**config.mk**
```make
export PLATFORM = ihp-sg13g2
export DESIGN_NAME = timer_mmio_responder
export DESIGN_NICKNAME = d
export VERILOG_FILES = /design/src/rtl/timer_mmio_responder.sv
export SDC_FILE = /design/constraint.sdc
export NUM_CORES = 1
export LEC_CHECK = 0
export BUFFER_PORTS_ARGS = -buffer_cell sg13g2_buf_2
export CAP_MARGIN = 25
export CORE_MARGIN = 20
export CORE_UTILIZATION = 40
export CTS_CLUSTER_DIAMETER = 40
export DETAILED_ROUTE_END_ITERATION = 10
export GPL_ROUTABILITY_DRIVEN = 0
export PLACE_DENSITY = 0.61
export SLEW_MARGIN = 30
export SYNTH_ARGS = -nofsm -noshare
export SYNTH_HDL_FRONTEND = slang
export SYNTH_SLANG_ARGS = --single-unit
```
**constraint.sdc**
```tcl
create_clock -name clk -period 4.9 [get_ports clk]
set_input_delay 0.49 -clock clk [delete_from_list [all_inputs] [get_ports clk]]
set_output_delay 0.49 -clock clk [all_outputs]
set_load 0.005 [all_outputs]
```
**src/rtl/timer_mmio_responder.sv**
```systemverilog
// Down-counting timer on the Timer I/O window: CTRL/LOAD/COUNT/STATUS/PRESCALE registers,
// prescaled tick, one-shot or auto-reload expiry, and a level interrupt.
module timer_mmio_responder #(
    parameter int unsigned PRESC_W = 16,
    parameter int unsigned CNT_W   = 32
) (
    input  logic        clk,
    input  logic        rst_n,
    input  logic        memWrite_Timer,
    input  logic [31:0] io_addr,
    input  logic [31:0] wdata,
    output logic [31:0] rdata,
    output logic        irq
);

    typedef enum logic [1:0] {Idle, Run, Done} stateT;

    stateT              state;
    logic [2:0]         ctrlReg;
    logic [CNT_W-1:0]   loadReg;
    logic [CNT_W-1:0]   countReg;
    logic [PRESC_W-1:0] prescaleReg;
    logic [PRESC_W-1:0] presCnt;
    logic               expFlag;

    logic [5:0] regSel;
    logic       ctrlWr, loadWr, statWr, preWr;
    logic       tick;
    logic       unusedBits;

    assign regSel = io_addr[7:2];
    assign ctrlWr = memWrite_Timer && (regSel == 6'd0);
    assign loadWr = memWrite_Timer && (regSel == 6'd1);
    assign statWr = memWrite_Timer && (regSel == 6'd3);
    assign preWr  = memWrite_Timer && (regSel == 6'd4);
    assign tick   = (state == Run) && (presCnt == prescaleReg);
    assign unusedBits = ^{io_addr[31:8], io_addr[1:0], wdata};

    always_comb begin
        rdata = '0;
        case (regSel)
            6'd0:    rdata = {29'd0, ctrlReg};
            6'd1:    rdata = 32'(loadReg);
            6'd2:    rdata = 32'(countReg);
            6'd3:    rdata = {31'd0, expFlag};
            6'd4:    rdata = 32'(prescaleReg);
            default: rdata = '0;
        endcase
    end

    assign irq = expFlag & ctrlReg[2];

    always_ff @(posedge clk or negedge rst_n) begin
        if (!rst_n) begin
            state       <= Idle;
            ctrlReg     <= '0;
            loadReg     <= '0;
            countReg    <= '0;
            prescaleReg <= '0;
            presCnt     <= '0;
            expFlag     <= 1'b0;
        end else begin
            if (ctrlWr) ctrlReg <= wdata[2:0];
            if (loadWr) loadReg <= wdata[CNT_W-1:0];
            if (preWr) prescaleReg <= wdata[PRESC_W-1:0];
            if (statWr && wdata[0]) expFlag <= 1'b0;

            case (state)
                Idle, Done: begin
                    if (ctrlWr && wdata[0]) begin
                        countReg <= loadReg;
                        presCnt  <= '0;
                        state    <= Run;
                    end
                end
                Run: begin
                    // Stopping freezes COUNT and the prescaler, ignoring any tick this cycle.
                    if (ctrlWr && !wdata[0]) begin
                        state <= Idle;
                    end else begin
                        if (tick || preWr) presCnt <= '0;
                        else               presCnt <= presCnt + PRESC_W'(1);
                        if (tick) begin
                            if (countReg != '0) begin
                                countReg <= countReg - CNT_W'(1);
                            end else begin
                                // Placed after the W1C above so a same-cycle expiry wins.
                                expFlag <= 1'b1;
                                if (ctrlReg[1]) begin
                                    countReg <= loadReg;
                                end else if (!ctrlWr) begin
                                    ctrlReg[0] <= 1'b0;
                                    state      <= Done;
                                end
                            end
                        end
                    end
                end
                default: state <= Idle;
            endcase
        end
    end

endmodule

```
* Word level (Yosys, flattened, before mapping)
Cells that the tools add are included.
** Storage, ports and cells
- Flip-flop bits (word level) :: 102
- Bits of input ports :: 67
- Output and inout bits :: 33
- Logic and storage cells :: 74
** Cells by class
- $add $sub $neg :: 2
- Eq/ne operators :: 15
- Mux-type cells :: 30
- Bitwise logic cells :: 1
- Reduce and logical (&&, ||, !) cells :: 18
** Operators by type and width (count)
- 32-bit 2-to-1 mux :: 5
- 32-bit one-hot mux with 5 select lines :: 1
- 32-bit one-hot mux with 2 select lines :: 1
- 16-bit 2-to-1 mux :: 3
- 16-bit one-hot mux with 2 select lines :: 1
- 32-bit nonzero test :: 1
- 32-bit by 1-bit subtractor with 32-bit output (second input constant) :: 1
- 16-bit by 1-bit adder with 16-bit output (second input constant) :: 1
- 16-bit equality test :: 1
- 6-bit by 2-bit equality test with 1-bit output (second input constant) :: 2
- 1-bit 2-to-1 mux :: 12
- 2-bit 2-to-1 mux :: 6
- 3-bit by 2-bit inequality test with 1-bit output (second input constant) :: 4
- 5-bit AND reduction :: 2
- 1-bit logical AND :: 8
- 6-bit by 1-bit equality test with 1-bit output (second input constant) :: 1
- 6-bit by 3-bit equality test with 1-bit output (second input constant) :: 1
- 6-bit zero test :: 1
- 2-bit inequality test (second input constant) :: 3
- 2-bit one-hot mux with 2 select lines :: 1
- 3-bit inequality test (second input constant) :: 1
- 3-bit AND reduction :: 1
- 2-bit by 1-bit equality test with 1-bit output (second input constant) :: 1
- 2-bit equality test (second input constant) :: 1
- 6 further kinds :: 6

* Longest topological paths before layout
Gate-level depths: netlist of run 1.
- Word-level depth :: 9
- Gate-level depth with buffers :: 11
- Mapped depth without buffers :: 6

* Worst setup path after synthesis of run 1
OpenSTA, ideal clock, no wires.
- Path type :: input -> output
- From :: in io_addr[6]
- To :: out rdata[10]
- Arrival time :: 1256 ps
- Required time :: 4410 ps
- Path slack :: 3154 ps
- Stages on the path :: 6
- Path buffers :: 1
- Cell sequence :: nor4_2 -> nand2_1 -> nor2_1 -> buf_1 -> a22oi_1 -> nand2_1
** Between the ends
- Cells in the longest elaborated chain, start to end :: 2
- Elaborated cells on any way between the ends :: 6
- Those cells by class :: eq/ne (4); mux (1); reduce/logical (1)
** Ends and longest elaborated chain
- from (decl) :: RTL line 10 : input logic [31:0] io_addr,
- 6-bit by 3-bit equality test with 1-bit output (tied with other cells) :: RTL line 41 : case (regSel)
- 32-bit one-hot mux with 5 select lines (*) :: RTL line 41
- to (decl) :: RTL line 12 : output logic [31:0] rdata,
Mark *: on every way between the ends. The rest lies on a longest branch, timed or not.

* Final worst setup path of run 1
- From :: reg presCnt[7]
- To :: reg countReg[11]
** Between the ends
- Cells in the longest elaborated chain, start to end :: 4
** Ends and longest elaborated chain
- from (decl) :: RTL line 23 : logic [PRESC_W-1:0] presCnt;
- from (signal assigned) :: RTL line 82 : else presCnt <= presCnt + PRESC_W'(1);
- 16-bit equality test :: RTL line 36 : assign tick = (state == Run) && (presCnt == prescaleReg);
- 1-bit logical AND :: RTL line 36
- 2-bit inequality test (no source line)
- 5-bit AND reduction (no source line)
- to (signal assigned) :: RTL line 71 : countReg <= loadReg;
- to (signal assigned) :: RTL line 85 : countReg <= countReg - CNT_W'(1);
- to (signal assigned) :: RTL line 90 : countReg <= loadReg;
- to (decl) :: RTL line 21 : logic [CNT_W-1:0] countReg;
Every way passes these cells.
A chain may end at the register's enable or synchronous reset.

==> results.sh, run 1 <==
export IMPL_crit_type="flip-flop to flip-flop"
export IMPL_cap_violations=0
export IMPL_ys_types=33
export IMPL_antenna_found_initial=0
export IMPL_cts_made_buffers=17
export IMPL_insertion_delay_ns=0.31
export IMPL_rsz0062_at_grt="false"
export IMPL_arrival_ns=2.84
export IMPL_period_share_pct=54.3
export IMPL_endpoint="countReg[11]"
export IMPL_wl_metal2_um=11800
export IMPL_startpoint_type="flip-flop"
export IMPL_dp_hpwl_um=17800
export IMPL_path_clk_slew_ns=0.03
export IMPL_post_cts_resized=0
export IMPL_synth_nets=730
export IMPL_cpLargestDelayFamily="compound AO/OA/AOI/OAI gates"
export IMPL_drv_fanout=1
export IMPL_cts_tree="done"
export IMPL_worst_path_stages=9
export IMPL_worstReg2RegStart="presCnt[7]"
export IMPL_final_cell_mix="dfrbpq_1 (102), buf_2 (73), inv_1 (65), nand2_1 (62), buf_1 (60)"
export IMPL_worst_slew_pin_slew_ns=0.663
export IMPL_clockBufferDepth=2
export IMPL_total_power_mw=2.36
export IMPL_via_count=5156
export IMPL_cp_end_kind="flip-flop"
export IMPL_cts_repair_timing_setup_buffer_count=0
export IMPL_worst_path_max_delay_cell="a221oi_1"
export IMPL_p_leak_nw=937
export IMPL_fp_row_count=42
export IMPL_worstPathCellList="xor2_1 -> nor4_1 -> nand4_1 -> a221oi_1 -> buf_1 -> buf_1 -> buf_1 -> a21oi_1 -> a21o_1"
export IMPL_finalInstanceArea_um2=12100
export IMPL_slowest_delay_ns=0.62
export IMPL_skew_ns=0.0168
export IMPL_seq_area_frac_synth_pct=46.2
export IMPL_routedWlPerCell_um=30.5
export IMPL_drt_iter0_drc=280
export IMPL_pwr_share_comb_pct=8.1
export IMPL_hold_viol_final=0
export IMPL_fin_crit_ns=2.66
export IMPL_wl_um=23100
export IMPL_startpoint="presCnt[7]"
export IMPL_die_area_um2=41800
export IMPL_cts_hold_buffers_added=0
export IMPL_ioPinCount=100
export IMPL_die_x_um=204
export IMPL_start_util_pct=41.5
export IMPL_drv_slew=0
export IMPL_cp_required_ns=5.08
export IMPL_n_tap_cell=0
export IMPL_fin_tns_setup_ns=0
export IMPL_core_area_um2=26100
export IMPL_firstDrtPassIters=4
export IMPL_io_buffers=73
export IMPL_violations="max-fanout violations"
export IMPL_wl_metal4_um=676
export IMPL_status="complete, but fails checks"
export IMPL_fin_nets=818
export IMPL_p_clk_share_pct=31.9
export IMPL_netSwitchingPower_mw=0.460
export IMPL_internal_power_mw=1.90
export IMPL_syn_cell_area_um2=10800
export IMPL_grt_pass1_vias=5249
export IMPL_synthCells=663
export IMPL_synth_area_per_cell_um2=16.3
export IMPL_track_usage_pct=7.44
export IMPL_layout_commonest_cell="dfrbpq_1"
export IMPL_power_density_nw_per_um2=196
export IMPL_ys_seq_elements=102
export IMPL_holdCritPathClass="flip-flop to flip-flop"
export IMPL_whs_ns=0.312
export IMPL_die_height_um=204
export IMPL_cts_root_buf="buf_8"
export IMPL_cp_max_fo=8
export IMPL_dpl_cell_area_um2=11300
export IMPL_reg2regPathDepth=9
export IMPL_ant_nets=0
export IMPL_peakVddDrop_uv=11600
export IMPL_wl_metal3_um=10700
export IMPL_grt_max_degree=17
export IMPL_p_sw_share_pct=19.5
export IMPL_ff2ff_setup_slack_ns=2.24
export IMPL_p_seq_share_pct=60.0
export IMPL_grt_overflow=0
export IMPL_crit_buf_inv=3
export IMPL_clock_sinks=102
export IMPL_area_growth_synth_to_final_pct=11.6
export IMPL_h_tree_depth=4
export IMPL_hp_start="state[1]"
export IMPL_cp_common_cell="buf_1"
export IMPL_maxSlewHeadroom_pct=73.6
export IMPL_r2r_end="countReg[11]"
export IMPL_setup_viol=0
export IMPL_drive_gt1_share_pct=12.5
export IMPL_grt_pass1_wl_um=36200
export IMPL_fmax_ghz=0.376
export IMPL_n_antenna_cell=0
export IMPL_ys_warn_count=1
export IMPL_vias_per_cell=6.79
export IMPL_drc=0
## cell type report
class | count | area, um2
multi-input cells | 442 | 4870
repair buffers | 133 | 1100
flip-flops and latches | 102 | 5000
inverters | 55 | 299
fillers | 1549 | 14000
clock buffers | 17 | 749
clock inverters | 10 | 54.4
## per-stage QoR
step | worst slack (ns) | util, % | cells
6_report | 2.24 | 46.3 | 759
2_1_floorplan | 3.15 | - | 663
5_1_grt | 2.04 | 46.3 | 759
4_1_cts | 2.31 | 46.3 | 759
3_5_place_dp | 2.29 | 43.2 | 732
3_3_place_gp | 2.35 | 43.2 | 732
## per-layer routing
metal / share of wire (%) / vias up / GRT usage, %
Metal5: 0 / - / 0
Metal3: 46 / 143 / 12.2
Metal2: 51 / 2393 / 18.2
Metal4: 2.9 / 0 / 0.116
Metal1: - / 2620 / -
## flip-flops by register name (all words and copies together) (netlist names)
name         cells
state            2
presCnt         16
prescaleReg     16
ctrlReg          3
loadReg         32
expFlag          1
countReg        32
## worst register-to-register path, delay by kind of cell, from the launching register on
family / cells / stage delay (ns)
and+or+nand+nor: 2 / 0.70
buffers and inverters: 3 / 0.63
DFF: 1 / 0.24
xor gates and xnor gates: 1 / 0.13
AOI/OAI and AO/OA: 3 / 0.83
## worst min-delay path by stage
| stage | end | depth (start not counted) |
|---|---|---|
| 2_1_floorplan | loadReg[0] | 2 |
| 3_3_place_gp | loadReg[0] | 2 |
| 3_5_place_dp | loadReg[0] | 2 |
| 4_1_cts | loadReg[0] | 2 |
| 5_1_grt | state[1] | 2 |
| 6_report | state[1] | 2 |
## cell families after synthesis
logic type	Yosys count	synth area share, %
AND/OR/NAND/NOR	214	18.5
flip-flops	102	46.2
buffers and inverters	119	8.79
AO/OA/AOI/OAI	156	15.0
multiplexers	53	8.89
XOR/XNOR	19	2.55
## cell usage after synthesis, drive strengths merged
master | number | area share (%)
a21o | 24 | 2.8
a21oi | 15 | 1.3
a221oi | 3 | 0.40
a22oi | 56 | 5.6
and2 | 10 | 0.84
and3 | 4 | 0.47
and4 | 4 | 0.54
buf | 64 | 6.0
dfrbpq | 102 | 46
inv | 55 | 2.8
mux2 | 53 | 8.9
nand2 | 62 | 4.2
nand2b | 5 | 0.42
nand3 | 17 | 1.4
nand4 | 31 | 3.1
nor2 | 21 | 1.4
nor2b | 1 | 0.084
nor3 | 27 | 2.3
nor4 | 18 | 2.0
o21ai | 58 | 4.9
or2 | 1 | 0.084
or3 | 8 | 0.94
or4 | 5 | 0.67
xnor2 | 2 | 0.27
xor2 | 17 | 2.3
## power by group through the flow
stage | clock (mW) | sequential [mW] | combinational, mW
after floorplan | 0 | 1.38 | 0.150
after global placement | 0 | 1.42 | 0.182
after detailed placement | 0 | 1.43 | 0.190
after CTS | 0.763 | 1.42 | 0.191
after global routing | 0.794 | 1.43 | 0.216
final | 0.754 | 1.42 | 0.193
No activity file was read; power rests on OpenSTA's default activity.
==> inputs of run 2 (changes only) <==
ABC_AREA = 1   (was not set)
clock period = 2.65 ns   (was 4.9 ns; I/O delays follow)
==> run 2 against run 1 <==
  * The run still ends with max-fanout violations unresolved
  * Final cell count increased by 21%
  * Power increased by 110%
  * Critical endpoint is now countReg[13]
  * Largest power group unchanged
  * Synthesized area decreased by 0.25%
  * Largest cell class unchanged
==> results.sh, run 2 <==
export IMPL_power_density_nw_per_um2=396
export IMPL_start_util_pct=41.5
export IMPL_syn_cell_area_um2=10800
export IMPL_fmax_ghz=0.403
export IMPL_cap_violations=0
export IMPL_r2r_end="countReg[13]"
export IMPL_ys_types=25
export IMPL_die_area_um2=41700
export IMPL_vias_per_cell=5.47
export IMPL_routedWlPerCell_um=22.4
export IMPL_grt_max_degree=17
export IMPL_io_buffers=73
export IMPL_layout_commonest_cell="nand2_1"
export IMPL_final_cells=921
export IMPL_setup_viol=0
export IMPL_path_clk_slew_ns=0.03
export IMPL_peakVddDrop_uv=6390
export IMPL_firstDrtPassIters=5
export IMPL_fillers=1619
export IMPL_post_cts_resized=0
export IMPL_drv_slew=0
export IMPL_cp_end_kind="flip-flop"
export IMPL_maxSlewHeadroom_pct=87.3
export IMPL_via_count=5041
export IMPL_holdCritPathClass="primary input to flip-flop"
export IMPL_fin_nets=980
export IMPL_synth_nets=840
export IMPL_violations="max-fanout violations"
export IMPL_drt_iter0_drc=262
export IMPL_ys_seq_elements=102
export IMPL_grt_pass1_wl_um=32300
export IMPL_whs_ns=0.144
export IMPL_p_leak_nw=892
export IMPL_crit_type="flip-flop to flip-flop"
export IMPL_insertion_delay_ns=0.30
export IMPL_grt_pass1_vias=5050
export IMPL_dp_hpwl_um=16800
export IMPL_grt_overflow=0
export IMPL_fp_row_count=42
export IMPL_status="complete, but fails checks"
export IMPL_final_cell_mix="nand2_1 (186), dfrbpq_1 (102), nor2_1 (92), inv_1 (90), buf_2 (87)"
export IMPL_startpoint_type="flip-flop"
export IMPL_finish_utilization_pct=48.1
export IMPL_yosysMostFrequentCell="nand2_1"
export IMPL_area_growth_synth_to_final_pct=15.8
export IMPL_h_tree_depth=4
export IMPL_ys_top_cells_by_count="nand2_1 (186), dfrbpq_1 (102), nor2_1 (92), inv_1 (80), nand3_1 (62)"
export IMPL_clock_sinks=102
export IMPL_seq_area_frac_synth_pct=46.3
export IMPL_wl_um=20600
export IMPL_ys_top_cells_by_area="dfrbpq_1 (46%), nand2_1 (13%), nor2_1 (6.2%)"
export IMPL_ff2ff_setup_slack_ns=0.17
export IMPL_hold_path_depth=3
export IMPL_die_height_um=204
export IMPL_dominantRegCellSynth="dfrbpq_1"
export IMPL_worst_slew_pin_slew_ns=0.317
export IMPL_synthCells=773
export IMPL_total_power_mw=4.95
export IMPL_ioPinCount=100
export IMPL_reg_top3="countReg x32, loadReg x32"
export IMPL_arrival_ns=2.66
export IMPL_reg2regPathDepth=18
export IMPL_skew_ns=0.00360
export IMPL_cp_max_fo=8
export IMPL_antenna_found_initial=0
export IMPL_cp_required_ns=2.83
export IMPL_cts_hold_buffers_added=0
export IMPL_track_usage_pct=6.72
export IMPL_period_share_pct=93.7
export IMPL_n_antenna_cell=0
export IMPL_fin_crit_ns=2.48
export IMPL_cts_made_buffers=17
export IMPL_ys_warn_count=1
export IMPL_die_x_um=204
export IMPL_cts_tree="done"
export IMPL_placed_cells=892
export IMPL_ant_nets=0
export IMPL_drive_gt1_share_pct=14.8
export IMPL_yosys_area_top_type="dfrbpq_1"
export IMPL_worstReg2RegStart="countReg[1]"
export IMPL_cts_root_buf="buf_8"
export IMPL_hp_start="wdata[30]"
export IMPL_drv_fanout=1
export IMPL_core_area_um2=26000
export IMPL_n_tap_cell=0
export IMPL_hold_path_end="loadReg[30]"
export IMPL_synth_top_area_share_pct=46.3
export IMPL_clockBufferDepth=2
export IMPL_drc=0
export IMPL_hold_viol_final=0
export IMPL_synth_area_per_cell_um2=14.0
run 2: cell types whose count changed after synthesis, moves of 25 or more:
| cell | delta |
|---|---|
| a22oi_1 | -46 |
| nor2_1 | +72 |
| inv_1 | +25 |
| mux2_1 | -38 |
| nand2_1 | +124 |
| nand3_1 | +45 |
run 2: layout make-up:
type	count	area [um2]	area share (%)
clock inverter	10	54.4	0.436
sequential	102	5000	40.0
inverter	80	435	3.48
timing repair buffer	155	1290	10.3
clock buffer	17	749	6.00
multi-input combinational	557	4970	39.8
run 2: logic make-up (layout without fill, tap and decap cells):
kind of cell / count (synthesis) / after routing / share of synthesized area, %
mux: 15 / 15 / 2.52
buf+inv: 114 / 262 / 7.62
compound gates: 91 / 91 / 7.82
simple gates: 422 / 422 / 31.8
flops: 102 / 102 / 46.3
xor+xnor: 29 / 29 / 3.90
run 2: per-layer routing:
metal	share of wire, %	vias up	global-route usage, %	wire length [um]
Metal1	-	2846	-	-
Metal2	54	2125	16.6	11000
Metal3	44	70	10.9	9090
Metal4	2.4	0	0	488
Metal5	0	-	0	0
run 2: how the worst max path moves through the flow:
stage	depth (start not counted)	from	to
after floorplan	17	countReg[0]	countReg[10]
after global placement	16	countReg[1]	countReg[11]
after detailed placement	16	countReg[1]	countReg[7]
after CTS	16	countReg[1]	countReg[13]
after global routing	17	countReg[1]	countReg[18]
final	18	countReg[1]	countReg[13]
run 2: critical path, cell delays in order, from the launching register on:
cell and delay, ns:
dfrbpq_1 0.21, nor2_2 0.10, nand4_1 0.17, nor3_2 0.14
nand4_1 0.16, nor3_2 0.11, nand4_1 0.13, buf_2 0.11
nor3_2 0.12, nand4_1 0.19, nor3_2 0.14, nand4_1 0.16
buf_4 0.12, nand2_2 0.10, buf_1 0.19, nand2_1 0.08
nand2_1 0.04, nor2_1 0.04, nor2_2 0.04
run 2: what timing repair did:
item | in CTS | in global routing
endpoints found under the setup margin | 0 | 34
setup buffers | 0 | 2
endpoints found under the hold margin | 0 | 0
run 2: metrics by stage:
stage               area (um2)  worst slack (ns)  setup TNS [ns]
global route             12500           -0.0228         -0.0548
finish                   12500             0.167               0
floorplan                10800             0.205               0
global placement         11700             0.132               0
CTS                      12500            0.0704               0
detailed placement       11700            0.0963               0
run 2: report_power, final:
group	internal, mW	switching, mW
Clock	0.915	0.456
Combinational	0.348	0.428
Sequential	2.58	0.225
Total	3.84	1.11
==> inputs of run 3 (changes only) <==
CELL_PAD_IN_SITES_DETAIL_PLACEMENT = 1   (was not set)
CELL_PAD_IN_SITES_GLOBAL_PLACEMENT = 1   (was not set)
PLACE_DENSITY = 0.76   (was 0.61)
==> run 3 against run 2 <==
  * Clock-buffer cell count unchanged
  * Die area unchanged
  * Setup slack worse by 0.17 ns
  * Cell area up 2.9%
  * Non-clock buffer count up 13
  * Critical path type unchanged
  * Largest cell class is now multi-input combinational cells
  * Flip-flop and latch count unchanged
  * Power up 2.9%
  * Clock skew up 0.0053 ns
  * Sequential power about the same
  * Clock power about the same
  * Register-to-register slack worse by 0.17 ns
  * The run still ends with max-fanout violations unresolved
  * Wire length up 18%
==> results.sh, run 3 (synthesis results as in run 2) <==
export IMPL_status="complete, but fails checks"
export IMPL_violations="max-fanout violations"
export IMPL_core_area_um2=26000
export IMPL_insertion_delay_ns=0.30
export IMPL_antenna_found_initial=0
export IMPL_skew_ns=0.00894
export IMPL_peakVddDrop_uv=5460
export IMPL_final_cell_mix="nand2_1 (182), dfrbpq_1 (100), inv_1 (88), buf_2 (79), buf_1 (77)"
export IMPL_clockBufferDepth=2
export IMPL_period_share_pct=100
export IMPL_grt_overflow=0
export IMPL_wl_metal3_um=9530
export IMPL_firstDrtPassIters=4
export IMPL_drv_fanout=1
export IMPL_power_density_nw_per_um2=397
export IMPL_worstPathCellList="nor2_2 -> nand4_1 -> nor3_2 -> nand4_1 -> nor3_2 -> nand4_1 -> nor3_2 -> nand3_1 -> nor3_2 -> nand3_1 -> nor3_2 -> nand3_1 -> nand2_2 -> buf_8 -> nor2_2 -> nor2_1"
export IMPL_fp_row_count=42
export IMPL_grt_pass1_wl_um=37900
export IMPL_worst_slew_pin_slew_ns=0.308
export IMPL_hold_viol_final=0
export IMPL_vias_per_cell=5.89
export IMPL_place_ws_ns=0.0138
export IMPL_drv_slew=0
export IMPL_die_x_um=204
export IMPL_layout_commonest_cell="nand2_1"
export IMPL_cts_made_buffers=17
export IMPL_dp_hpwl_um=19400
export IMPL_io_buffers=73
export IMPL_drt_iter0_drc=264
export IMPL_path_clk_slew_ns=0.03
export IMPL_wl_metal4_um=611
export IMPL_total_power_mw=5.10
export IMPL_track_usage_pct=7.73
export IMPL_grt_pass1_vias=5597
export IMPL_drive_gt1_share_pct=19.0
export IMPL_via_count=5500
export IMPL_routedWlPerCell_um=26.1
export IMPL_cp_required_ns=2.82
export IMPL_ant_nets=0
export IMPL_rsz0062_at_grt="true"
export IMPL_h_tree_depth=4
export IMPL_holdCritPathClass="primary input to flip-flop"
export IMPL_ioPinCount=100
export IMPL_die_height_um=204
export IMPL_reg_top3="countReg x32, loadReg x32"
export IMPL_fin_nets=993
export IMPL_cts_root_buf="buf_8"
export IMPL_grt_max_degree=17
export IMPL_setup_slack_ns=0.000151
export IMPL_finalInstanceArea_um2=12900
export IMPL_start_util_pct=41.5
export IMPL_cp_max_fo=8
export IMPL_fin_crit_ns=2.65
export IMPL_fmax_ghz=0.377
export IMPL_maxSlewHeadroom_pct=87.7
export IMPL_arrival_ns=2.82
export IMPL_wl_um=24400
export IMPL_p_leak_nw=792
export IMPL_wl_metal2_um=14200
export IMPL_drc=0
export IMPL_startpoint_type="flip-flop"
export IMPL_cap_violations=0
export IMPL_area_growth_synth_to_final_pct=19.1
export IMPL_worst_path_max_delay_cell="nand4_1"
export IMPL_clock_sinks=102
export IMPL_cp_end_kind="flip-flop"
export IMPL_cts_tree="done"
export IMPL_cp_common_cell="nor3_2"
export IMPL_n_antenna_cell=0
export IMPL_n_tap_cell=0
export IMPL_crit_type="flip-flop to flip-flop"
export IMPL_dpl_cell_area_um2=11600
export IMPL_slowest_delay_ns=0.22
export IMPL_die_area_um2=41700
export IMPL_setup_viol=0
## run 3: changes by cell type in the layout (fill, tap and decap cells not counted), moves of 4 or more
cell / before / now
nor2_1: 92 / 64
buf_2: 87 / 79
nor2_2: 24 / 52
buf_4: 1 / 5
nand2_2: 2 / 6
buf_8: 1 / 8
buf_1: 67 / 77
nand2_1: 186 / 182
## run 3: final cells by class
| class | count | area (um2) |
|---|---|---|
| Clock buffer | 17 | 749 |
| Clock inverter | 10 | 54.4 |
| Fill cell | 1875 | 13100 |
| Inverter | 80 | 439 |
| Multi-Input combinational cell | 557 | 5100 |
| Sequential cell | 102 | 5000 |
| Timing Repair Buffer | 168 | 1510 |
## run 3: stage by stage
| stage | hold slack, ns | util, % | cells | setup TNS [ns] |
|---|---|---|---|---|
| after floorplan | 0.267 | - | 773 | 0 |
| after global placement | 0.286 | 44.8 | 889 | 0 |
| after detailed placement | 0.289 | 44.8 | 889 | 0 |
| after CTS | 0.129 | 47.9 | 917 | 0 |
| after global routing | 0.122 | 49.5 | 934 | -4.31 |
| final | 0.151 | 49.5 | 934 | 0 |
## run 3: final timing paths
check | startpoint | end | slack, ns | cells past startpoint
setup reg to reg | countReg[1] | countReg[2] | 0.0002 | 16
min in group asynchronous | rst_n | prescaleReg[8] | 0.21 | 1
max in group asynchronous | rst_n | loadReg[30] | 1.73 | 4
setup / recovery | countReg[1] | countReg[2] | 0.0002 | 16
hold / removal | wdata[30] | loadReg[30] | 0.15 | 3
hold reg to reg | countReg[28] | countReg[28] | 0.30 | 2
## run 3: power by group
| group | internal [mW] | switching, mW |
|---|---|---|
| Clock | 0.915 | 0.464 |
| Sequential | 2.58 | 0.239 |
| Combinational | 0.383 | 0.512 |
## run 3: critical path, delay by kind of cell (launching register included)
kind | cells | cell delay (ns)
and+or+nand+nor | 15 | 2.22
DFF | 1 | 0.19
buffers and inverters | 1 | 0.11
## run 3: what timing repair did
action | 4_1_cts | 5_1_grt
setup endpoints to repair | 1 | 33
gates resized for setup | 0 | 64
hold endpoints to repair | 0 | 0
hold buffers | 0 | 0
pin swaps | 1 | 44
setup buffers | 1 | 17
## run 3: per-layer routing
layer   vias up  part of all wire (%)  global-route usage (%)
Metal1     2874                     -                       -
Metal2     2530                    58                    20.8
Metal3       96                    39                    11.2
Metal4        0                   2.5                       0
Metal5        -                     0                       0
